[src/rtl/jtag_pkg.sv]
`default_nettype none
// +--------------------------------------------------------------------------+
// | jtag_pkg : TAP state encoding and IR-column helper                       |
// | Revision : 1.0                                                           |
// +--------------------------------------------------------------------------+
package jtag_pkg;

  typedef enum logic [3:0] {
    TAP_EX2DR   = 4'h0,
    TAP_EX1DR   = 4'h1,
    TAP_SHDR    = 4'h2,
    TAP_PAUSEDR = 4'h3,
    TAP_SELIR   = 4'h4,
    TAP_UPDDR   = 4'h5,
    TAP_CAPDR   = 4'h6,
    TAP_SELDR   = 4'h7,
    TAP_EX2IR   = 4'h8,
    TAP_EX1IR   = 4'h9,
    TAP_SHIR    = 4'hA,
    TAP_PAUSEIR = 4'hB,
    TAP_RTI     = 4'hC,
    TAP_UPDIR   = 4'hD,
    TAP_CAPIR   = 4'hE,
    TAP_TLR     = 4'hF
  } tap_state_t;

  localparam tap_state_t TAP_RESET_STATE = TAP_TLR;

  function automatic logic is_ir_column(input tap_state_t s);
    case (s)
      TAP_SELIR, TAP_CAPIR, TAP_SHIR, TAP_EX1IR,
      TAP_PAUSEIR, TAP_EX2IR, TAP_UPDIR: return 1'b1;
      default:                           return 1'b0;
    endcase
  endfunction

endpackage
`default_nettype wire

[src/rtl/jtag_shift_counter.sv]
`default_nettype none
// +--------------------------------------------------------------------------+
// | jtag_shift_counter : clearable, saturating shift-bit counter             |
// | Revision : 1.0                                                           |
// +--------------------------------------------------------------------------+
module jtag_shift_counter #(
  parameter int CNT_W = 8
) (
  input  logic             clk,
  input  logic             rst,
  input  logic             i_clear,
  input  logic             i_enable,
  output logic [CNT_W-1:0] o_count
);

  logic [CNT_W-1:0] r_count;

  always_ff @(posedge clk) begin
    if (rst || i_clear) begin
      r_count <= '0;
    end else if (i_enable && (r_count != {CNT_W{1'b1}})) begin
      r_count <= r_count + CNT_W'(1);
    end
  end

  assign o_count = r_count;

endmodule
`default_nettype wire

[src/rtl/jtag_tap_controller.sv]
`default_nettype none
// +--------------------------------------------------------------------------+
// | jtag_tap_controller : IEEE 1149.1 TAP FSM with IR shift-length check     |
// | Revision : 1.0                                                           |
// +--------------------------------------------------------------------------+
module jtag_tap_controller
  import jtag_pkg::*;
#(
  parameter int IR_WIDTH = 1,
  parameter int CNT_W    = 8
) (
  input  logic             tck,
  input  logic             reset,
  input  logic             tms,
  output logic [3:0]       state,
  output logic             test_logic_reset,
  output logic             capture_ir,
  output logic             shift_ir,
  output logic             update_ir,
  output logic             capture_dr,
  output logic             shift_dr,
  output logic             update_dr,
  output logic             select_ir,
  output logic             tdo_enable,
  output logic [CNT_W-1:0] ir_bit_count,
  output logic             ir_len_ok
);

  tap_state_t       r_state;
  tap_state_t       w_next_state;
  logic             r_tdo_enable;
  logic             r_ir_len_ok;
  logic [CNT_W-1:0] w_ir_count;

  always_ff @(posedge tck) begin
    if (reset) begin
      r_state <= TAP_RESET_STATE;
    end else begin
      r_state <= w_next_state;
    end
  end

  always_comb begin
    w_next_state = TAP_RESET_STATE;
    case (r_state)
      TAP_TLR:     w_next_state = tms ? TAP_TLR   : TAP_RTI;
      TAP_RTI:     w_next_state = tms ? TAP_SELDR : TAP_RTI;
      TAP_SELDR:   w_next_state = tms ? TAP_SELIR : TAP_CAPDR;
      TAP_SELIR:   w_next_state = tms ? TAP_TLR   : TAP_CAPIR;
      TAP_CAPDR:   w_next_state = tms ? TAP_EX1DR : TAP_SHDR;
      TAP_SHDR:    w_next_state = tms ? TAP_EX1DR : TAP_SHDR;
      TAP_EX1DR:   w_next_state = tms ? TAP_UPDDR : TAP_PAUSEDR;
      TAP_PAUSEDR: w_next_state = tms ? TAP_EX2DR : TAP_PAUSEDR;
      TAP_EX2DR:   w_next_state = tms ? TAP_UPDDR : TAP_SHDR;
      TAP_UPDDR:   w_next_state = tms ? TAP_SELDR : TAP_RTI;
      TAP_CAPIR:   w_next_state = tms ? TAP_EX1IR : TAP_SHIR;
      TAP_SHIR:    w_next_state = tms ? TAP_EX1IR : TAP_SHIR;
      TAP_EX1IR:   w_next_state = tms ? TAP_UPDIR : TAP_PAUSEIR;
      TAP_PAUSEIR: w_next_state = tms ? TAP_EX2IR : TAP_PAUSEIR;
      TAP_EX2IR:   w_next_state = tms ? TAP_UPDIR : TAP_SHIR;
      TAP_UPDIR:   w_next_state = tms ? TAP_SELDR : TAP_RTI;
      default:     w_next_state = TAP_RESET_STATE;
    endcase
  end

  // Count restarts only on Capture-IR entry so Pause/Exit2 loops keep accumulating.
  jtag_shift_counter #(
    .CNT_W (CNT_W)
  ) u_ir_counter (
    .clk      (tck),
    .rst      (reset),
    .i_clear  (w_next_state == TAP_CAPIR),
    .i_enable (r_state == TAP_SHIR),
    .o_count  (w_ir_count)
  );

  // Update-IR is always entered from an Exit state, so the count is already final here.
  always_ff @(posedge tck) begin
    if (reset) begin
      r_tdo_enable <= 1'b0;
      r_ir_len_ok  <= 1'b0;
    end else begin
      r_tdo_enable <= (r_state == TAP_SHIR) || (r_state == TAP_SHDR);
      r_ir_len_ok  <= (w_next_state == TAP_UPDIR) && (w_ir_count == CNT_W'(IR_WIDTH));
    end
  end

  assign state            = r_state;
  assign test_logic_reset = (r_state == TAP_TLR);
  assign capture_ir       = (r_state == TAP_CAPIR);
  assign shift_ir         = (r_state == TAP_SHIR);
  assign update_ir        = (r_state == TAP_UPDIR);
  assign capture_dr       = (r_state == TAP_CAPDR);
  assign shift_dr         = (r_state == TAP_SHDR);
  assign update_dr        = (r_state == TAP_UPDDR);
  assign select_ir        = is_ir_column(r_state);
  assign tdo_enable       = r_tdo_enable;
  assign ir_bit_count     = w_ir_count;
  assign ir_len_ok        = r_ir_len_ok;

endmodule
`default_nettype wire

[config.mk]
export PLATFORM = ihp-sg13g2
export DESIGN_NAME = jtag_tap_controller
export DESIGN_NICKNAME = d
export VERILOG_FILES = /design/src/rtl/jtag_pkg.sv /design/src/rtl/jtag_shift_counter.sv /design/src/rtl/jtag_tap_controller.sv
export SDC_FILE = /design/constraint.sdc
export NUM_CORES = 1
export LEC_CHECK = 0
export ABC_CLOCK_PERIOD_IN_PS = 1000
export BUFFER_PORTS_ARGS = -buffer_cell sg13g2_buf_2
export CAP_MARGIN = 20
export CELL_PAD_IN_SITES_DETAIL_PLACEMENT = 1
export CELL_PAD_IN_SITES_GLOBAL_PLACEMENT = 1
export CORE_AREA = 22 22 85 88
export CTS_BUF_LIST = sg13g2_buf_2
export CTS_CLUSTER_DIAMETER = 60
export CTS_CLUSTER_SIZE = 5
export DETAILED_ROUTE_END_ITERATION = 6
export DIE_AREA = 0 0 107 110
export PLACE_DENSITY = 0.86
export SYNTH_ARGS = -nofsm -noshare
export SYNTH_HDL_FRONTEND = slang
export SYNTH_SLANG_ARGS = --single-unit
[constraint.sdc]
create_clock -name tck -period 1 [get_ports tck]
set_input_delay 0.1 -clock tck [delete_from_list [all_inputs] [get_ports tck]]
set_output_delay 0.1 -clock tck [all_outputs]
set_load 0.01 [all_outputs]
==> metrics.txt, run 1 <==
status=finished, violations left; violated checks=negative setup slack; wl on Metal2=2290 um; final worst slack=-0.0386 ns; combinational family with the most area after synthesis=simple AND/OR/NAND/NOR gates; # diodes=0; Flop pwr share=66.1%; count of final hold-check violations=0; worst hold path type=input pin to flop; Post-Syn Area=around 1500 um^2; chip width=between 100 and 150 um; worst-path fanout max=4; CTS tree=built; CTS Buf Count=3; mux cell area share after synthesis=0%; Metal4 wire len=between 100 and 150 um; root buf cell=buf_2; dpl ws=-0.0423 ns; proportion of layout cells with a drive suffix above 1=between 30 and 40%; commonest non-fill, non-tap cell in the layout=buf_2; initial antenna violation count=0; Worst Setup Path Type=flop to flop; Final period util=104%; Final Max Slew Viols=0; largest net degree at the start of global routing=9; Metal3 WL post-DR=approximately 1600 um; Slew Limit Headroom=between 90 and 100%; CP Launch Type=flop; Core ar.=roughly 4000 um^2; Antenna Violating Nets Remaining=0; Compound-Gate Fraction of Synth Area=around a tenth; WL per Instance=around 25 um; commonest cells after routing, fill and taps aside=36 x buf_2, 14 x tiehi, 14 x buf_1; register area share after synthesis=between 40 and 50%; simple-gate area share of the yosys netlist=between 30% and 40%; RSZ-0062 raised after global routing=true; Avg Cell Area, Syn=15.0 um^2; Boundary Pins=25; global-route wire length before repair=around 5700 um; Comb pwr share=about a fifth; final net count=166; Highest Signal Layer=Metal4; DR iter-0 viols=58; hold_buf cts=0; Least-Margin Pin Slew=0.163 ns; tap cells=0; Clock power frac=between 10% and 20%; port bufs=24; CTS max path bufs=2; Placer Congestion=between 0.5 and 0.6; internal power=just over 0.0009 W; P per Cell Area=between 500 and 600 nW/um^2; flops & latches, synth=14; Clock Latency Late Sink=around 0.17 ns; WHS=roughly 0.11 ns; final wirelength=around 4000 um; f_max=a little under 1000 MHz; vias per std cell=around 5.5; post-synth cell types=26; area delta synth->final=38.4%; Req. time, crit path=between 1 and 1.5 ns; clock slew at reported path FFs=around 0.08 ns; gr usage total=4.50%; Starting Density=36.7%; Die Area=11800 um^2; post-layout util=around half; max-fanout violation count=0; worst path arrival time=1.07 ns; max-cap violations=0; DR vias=about 890; Net Switching=0.000248 W; final setup violating endpoints=3; Sw Ratio=between 20% and 30%; Die Span Y=roughly 110 um; Bufs and invs on worst path=1; Clock Sinks=14; Cells after Synth=between 90 and 100; num rows=17; Setup Skew=approximately 0.0085 ns; Max H-tree Level=1; # DRC=0; Cell Chain, Critical Path=nand4_1, nor3_2, buf_2, nand3_1, a221oi_1; dpl hpwl=about 2900 um; Largest stage delay, worst path=0.22 ns; family with the most delay on the worst path=simple AND/OR/NAND/NOR gates; Leak Pwr=about 110 nW; VDD IR-drop max=roughly 6.9 mV; slowest stage cell, crit path=dfrbpq_2; post-synthesis xor/xnor area fraction=0%; vias in the first global route=854; First-pass DRT Iterations=4; GR Overflow Total=0; TNS Setup=-0.0896 ns; YS warnings=1; nature of the critical path endpoint=flop; minimum clock period=1.04 ns
-- synthesized netlist by cell type --
library cell   n  area, um^2
and3_1         2        25.4
a21o_1         1        12.7
buf_1          1        7.26
buf_2          2        18.1
nand2b_2       2        29.0
nand2b_1       2        18.1
nor4_1         4        43.5
nand3_1        3        27.2
nand2_1        5        36.3
or3_1          1        12.7
dfrbpq_1      14         686
or2_1          3        27.2
o21ai_1        3        27.2
a21oi_1        8        72.6
a22oi_1        1        10.8
inv_1         10        54.4
nand4_1        3        32.7
tiehi          1        7.26
nor2b_1        1        9.07
nor2_1        13        94.3
a221oi_1       2        29.0
nor3_1         9        81.6
and4_1         4        58.1
buf_4          1        14.5
or4_1          1        14.5
nor3_2         2        32.7
-- power by group through the flow --
| stage | sequential, W | clock (W) | combinational (W) |
|---|---|---|---|
| after floorplan | 0.000792 | 0 | 0.000110 |
| after global placement | 0.000786 | 0 | 0.000192 |
| after detailed placement | 0.000787 | 0 | 0.000202 |
| after CTS | 0.000770 | 0.000175 | 0.000214 |
| after global routing | 0.000771 | 0.000187 | 0.000250 |
| final | 0.000771 | 0.000169 | 0.000226 |
-- layout make-up --
class | count | area [um^2]
Inverter | 10 | 56.2
Tie cell | 14 | 102
Multi-Input combinational cell | 70 | 731
Clock buffer | 3 | 27.2
Sequential cell | 14 | 691
Fill cell | 310 | 1990
Timing Repair Buffer | 50 | 445
-- cells by family (layout without fill, tap and decap cells) --
kind of cell | Yosys count | count (layout)
flops | 14 | 14
other cells | 1 | 14
compound gates | 15 | 15
buf+inv | 14 | 63
simple gates | 55 | 55
-- through the flow --
| step | instances | area, um^2 | total power, W |
|---|---|---|---|
| global placement | 147 | 1860 | 0.000978 |
| detailed placement | 147 | 1860 | 0.000989 |
| finish | 161 | 2050 | 0.00117 |
| floorplan | 112 | 1580 | 0.000903 |
| global route | 161 | 2050 | 0.00121 |
| CTS | 153 | 1940 | 0.00116 |
-- layer usage --
metal   track usage [%]  up-vias
Metal1                -      471
Metal2             12.5      407
Metal3             6.02       14
Metal4            0.286        0
Metal5                0        -
-- sequential cells by signal (all words and copies together) (netlist names) --
signal	count
u_ir_counter.o_count	8
ir_len_ok	1
state	4
tdo_enable	1
-- repair_timing --
action                     4_1_cts  5_1_grt
pin swaps                        1        3
resized for setup                5       14
setup buffers                    3        8
setup endpoints to repair        6       14
-- path summary, 6_finish.rpt --
kind	from	end	slack, ns	depth (start not counted)
min reg2reg	state[3]	ir_len_ok	0.32	1
min	reset	tdo_enable	0.11	2
max	u_ir_counter.o_count[0]	u_ir_counter.o_count[6]	-0.04	5
max reg2reg	u_ir_counter.o_count[0]	u_ir_counter.o_count[6]	-0.04	5
No activity file was read; power rests on OpenSTA's default activity.
==> inputs of run 2 (changes only) <==
- SETUP_SLACK_MARGIN: default -> 0.2
==> metrics.txt, run 2 (synthesized netlist as in run 1, its figures left out) <==
status=finished, violations left; violated checks=negative setup slack; commonest non-fill, non-tap cell in the layout=buf_2; clock slew at reported path FFs=0.09 ns; CTS tree=built; Placer Congestion=about 0.48; VDD IR-drop max=about 6.5 mV; Clock power frac=16.0%; family with the most delay on the worst path=simple AND/OR/NAND/NOR gates; proportion of layout cells with a drive suffix above 1=between 40% and 50%; Die Area=11800 um^2; count of final hold-check violations=0; nature of the critical path endpoint=flop; hold_buf cts=0; chip width=approximately 110 um; CTS max path bufs=2; Boundary Pins=25; Clock Sinks=14; Least-Margin Pin Slew=approximately 0.19 ns; max-cap violations=0; First-pass DRT Iterations=4; Net Switching=around 0.00032 W; Flop pwr share=58.7%; Starting Density=about 37%; # diodes=0; CTS Buf Count=3; vias in the first global route=roughly 1000; number of cells on the worst reg-to-reg path=6; slowest stage cell, crit path=dfrbpq_2; Clock Latency Late Sink=0.20 ns; Antenna Violating Nets Remaining=0; final worst slack=-0.0719 ns; Setup Skew=between 0.009 and 0.01 ns; GR Overflow Total=0; minimum clock period=about 1.1 ns; DP Area=approximately 1900 um^2; Largest stage delay, worst path=between 0.2 and 0.25 ns; WP depth=6; DR iter-0 viols=75; max reg flops=8; WL per Instance=28.7 um; Worst Setup Path Type=flop to flop; hold-critical path depth=2; internal power=0.00100 W; gr usage total=approximately 5.3%; root buf cell=buf_2; vias per std cell=~6; tap cells=0; Sw Ratio=around a quarter; final net count=around 190; dpl hpwl=2890 um; Core ar.=slightly above 4000 um^2; Comb pwr share=between 20% and 30%; port bufs=24; Max H-tree Level=1; Leak Pwr=about 94 nW; P per Cell Area=around 540 nW/um^2; global-route wire length before repair=about 6800 um; Cell Chain, Critical Path=nand2b_2, buf_8, nor3_2, buf_2, and4_1, nor3_2; largest net degree at the start of global routing=9; Req. time, crit path=1.08 ns; f_max=slightly above 900 MHz; initial antenna violation count=0; # DRC=0; area delta synth->final=64.5%; Pwr Total=0.00132 W; Die Span Y=approximately 110 um; worst-path fanout max=3; CP most frequent cell=nor3_2; max-fanout violation count=0; worst path arrival time=1.15 ns; RSZ-0062 raised after global routing=true; final wirelength=~5300 um; worst hold path type=input pin to flop; CP Launch Type=flop; Bufs and invs on worst path=2; Slew Limit Headroom=approximately 92%; Final Max Slew Viols=0; final setup violating endpoints=14; num rows=17; DR vias=around 1100; post-route cell area=between 2000 and 2500 um^2; Final period util=107%; commonest cells after routing, fill and taps aside=42 x buf_2, 24 x buf_1, 14 x tiehi
## run 2: what timing repair did
action	CTS	global route
hold endpoints to repair	0	0
gates resized for setup	23	23
setup buffers	23	17
endpoints found under the setup margin	21	24
pin swaps	9	11
## run 2: path summary, 6_finish.rpt
path / startpoint / to / slack [ns]
worst max-delay path: state[0] / u_ir_counter.o_count[3] / -0.07
worst min-delay path: reset / tdo_enable / 0.09
worst max register to register: state[0] / u_ir_counter.o_count[3] / -0.07
worst min register to register: u_ir_counter.o_count[6] / u_ir_counter.o_count[7] / 0.36
## run 2: routing by layer
metal   vias up  global-route usage [%]  routed length (um)
Metal1      514                       -                   -
Metal2      547                    15.2                2920
Metal3       43                    7.07                2100
Metal4        0                       0                 253
Metal5        -                       0                   0
## run 2: power groups by stage
stage	combinational (W)	sequential (W)	clock, W
5_1_grt	0.000359	0.000776	0.000241
6_report	0.000335	0.000778	0.000212
4_1_cts	0.000253	0.000776	0.000209
3_3_place_gp	0.000180	0.000802	0
3_5_place_dp	0.000189	0.000804	0
2_1_floorplan	0.000127	0.000801	0
## run 2: cell type report
cell class | count | area, um^2
Fill cell | 295 | 1600
Multi-Input combinational cell | 70 | 818
Timing Repair Buffer | 72 | 719
Sequential cell | 14 | 706
Tie cell | 14 | 102
Inverter | 10 | 58.1
Clock buffer | 4 | 36.3
## run 2: worst register-to-register path, stage by stage, from the launching register on
cell and delay [ns]:
dfrbpq_2 0.23, nand2b_2 0.17, buf_8 0.11, nor3_2 0.12, buf_2 0.12, and4_1 0.17, nor3_2 0.04
## run 2: through the flow
| step | instances | hold WS [ns] | util, % | setup slack, ns | setup TNS (ns) |
|---|---|---|---|---|---|
| finish | 184 | 0.0888 | 60.4 | -0.0719 | -0.492 |
| global route | 184 | 0.0804 | 60.4 | -0.135 | -1.31 |
| CTS | 167 | 0.0789 | 54.0 | 0.00134 | 0 |
| detailed placement | 140 | 0.300 | 46.3 | 0.0228 | 0 |
| global placement | 140 | 0.293 | 46.3 | 0.0814 | 0 |
| floorplan | 112 | 0.158 | - | 0.124 | 0 |
==> inputs of run 3 (changes only) <==
- HOLD_SLACK_MARGIN: default -> 0.05
- RECOVER_POWER: default -> 25
==> metrics.txt, run 3 (synthesized netlist as in run 1, its figures left out) <==
P per Cell Area=545 nW/um^2; Starting Density=~37%; vias in the first global route=between 900 and 1000; Leak Pwr=around 94 nW; count of final hold-check violations=0; DP Area=around 1900 um^2; Die Area=about 12000 um^2; chip width=approximately 110 um; CTS Buf Count=3; slowest stage cell, crit path=dfrbpq_2; final worst slack=-0.0719 ns; root buf cell=buf_2; max-fanout violation count=0; Slew Limit Headroom=between 90 and 100%; final wirelength=roughly 5300 um; Worst Setup Path Type=flop to flop; First-pass DRT Iterations=4; Sw Ratio=between 20% and 30%; area delta synth->final=64.0%; status=finished, violations left; gr usage total=between 5 and 6%; DR iter-0 viols=between 70 and 80; Cell Chain, Critical Path=nand2b_2, buf_8, nor3_2, buf_2, and4_1, nor3_2; Clock Sinks=14; Least-Margin Pin Slew=roughly 0.19 ns; CP most frequent cell=nor3_2; Metal3 WL post-DR=~2100 um; final setup violating endpoints=14; minimum clock period=between 1 and 1.5 ns; Final Max Slew Viols=0; DR vias=~1100; WL per Instance=between 20 and 30 um; commonest non-fill, non-tap cell in the layout=buf_2; max-cap violations=0; Clock Latency Late Sink=approximately 0.20 ns; Comb pwr share=between 20 and 30%; TNS Setup=-0.497 ns; largest net degree at the start of global routing=9; dpl ws=0.0228 ns; Metal2 Use GR=approximately 15%; VDD IR-drop max=about 6.5 mV; Net Switching=between 0.0003 and 0.0004 W; CP Launch Type=flop; wl on Metal2=just under 3000 um; num rows=17; port bufs=24; RSZ-0062 raised after global routing=true; Core ar.=4040 um^2; Pwr Total=about 0.0013 W; f_max=between 900 and 1000 MHz; tap cells=0; # diodes=0; GR Overflow Total=0; post-route cell area=2430 um^2; Flop pwr share=58.7%; worst-path fanout max=3; Die Span Y=about 110 um; Antenna Violating Nets Remaining=0; clock slew at reported path FFs=0.09 ns; final net count=around 190; # DRC=0; Setup Skew=0.00989 ns; Metal3 GRT Util=7.07%; post-layout util=60.2%; hold_buf cts=0; Clock power frac=16.0%; global-route wire length before repair=6800 um; nature of the critical path endpoint=flop; commonest cells after routing, fill and taps aside=40 x buf_2, 26 x buf_1, 14 x tiehi; Placer Congestion=0.484; CTS max path bufs=2; Req. time, crit path=between 1 and 1.5 ns; internal power=around 0.0010 W; worst path arrival time=1.15 ns; Bufs and invs on worst path=2; max reg flops=8; Final period util=107%; vias per std cell=around 6.0; Metal4 wire len=253 um; Boundary Pins=25; Largest stage delay, worst path=between 0.2 and 0.25 ns; violated checks=negative setup slack; family with the most delay on the worst path=simple AND/OR/NAND/NOR gates; dpl hpwl=between 2000 and 3000 um; Max H-tree Level=1; most crowded layer after global routing=Metal2; proportion of layout cells with a drive suffix above 1=46.2%; Metal4 usage=0%; CTS tree=built; initial antenna violation count=0; worst hold path type=input pin to flop
==> run 3: per-stage QoR <==
| step | hold slack (ns) | std cells |
|---|---|---|
| final | 0.0888 | 184 |
| after global routing | 0.0804 | 184 |
| after CTS | 0.0789 | 167 |
| after detailed placement | 0.300 | 140 |
| after global placement | 0.293 | 140 |
| after floorplan | 0.158 | 112 |
==> run 3: path summary, 6_finish.rpt <==
path                      startpoint                      end  slack, ns  depth (start not counted)
min                            reset               tdo_enable       0.09                          2
max                         state[0]  u_ir_counter.o_count[3]      -0.07                          6
min reg2reg  u_ir_counter.o_count[6]  u_ir_counter.o_count[6]       0.39                          2
max reg2reg                 state[0]  u_ir_counter.o_count[3]      -0.07                          6
==> run 3: layer usage <==
metal	up-vias	part of all wire (%)
Metal1	514	-
Metal2	547	55
Metal3	43	40
Metal4	0	4.8
Metal5	-	0
==> run 3: what timing repair did <==
item                       4_1_cts  5_1_grt
resized for setup               23       23
setup endpoints to repair       21       24
pin swaps                        9       11
setup buffers                   23       17
==> run 3: cell type report <==
cell class              instances  area, um^2
clock buffers                   4        36.3
fillers                       297        1610
inverters                      10        58.1
multi-input cells              70         818
flip-flops and latches         14         702
tie cells                      14         102
repair buffers                 72         715
==> run 3: power by group through the flow <==
stage                     registers (W)  clock network, W  logic [W]
final                          0.000777          0.000212   0.000334
after global routing           0.000776          0.000241   0.000359
after CTS                      0.000776          0.000209   0.000253
after detailed placement       0.000804                 0   0.000189
after global placement         0.000802                 0   0.000180
after floorplan                0.000801                 0   0.000127
==> run 3: worst register-to-register path, stage by stage, from the launching register on <==
cell	delay, ns
dfrbpq_2	0.23
nand2b_2	0.17
buf_8	0.11
nor3_2	0.12
buf_2	0.12
and4_1	0.17
nor3_2	0.04
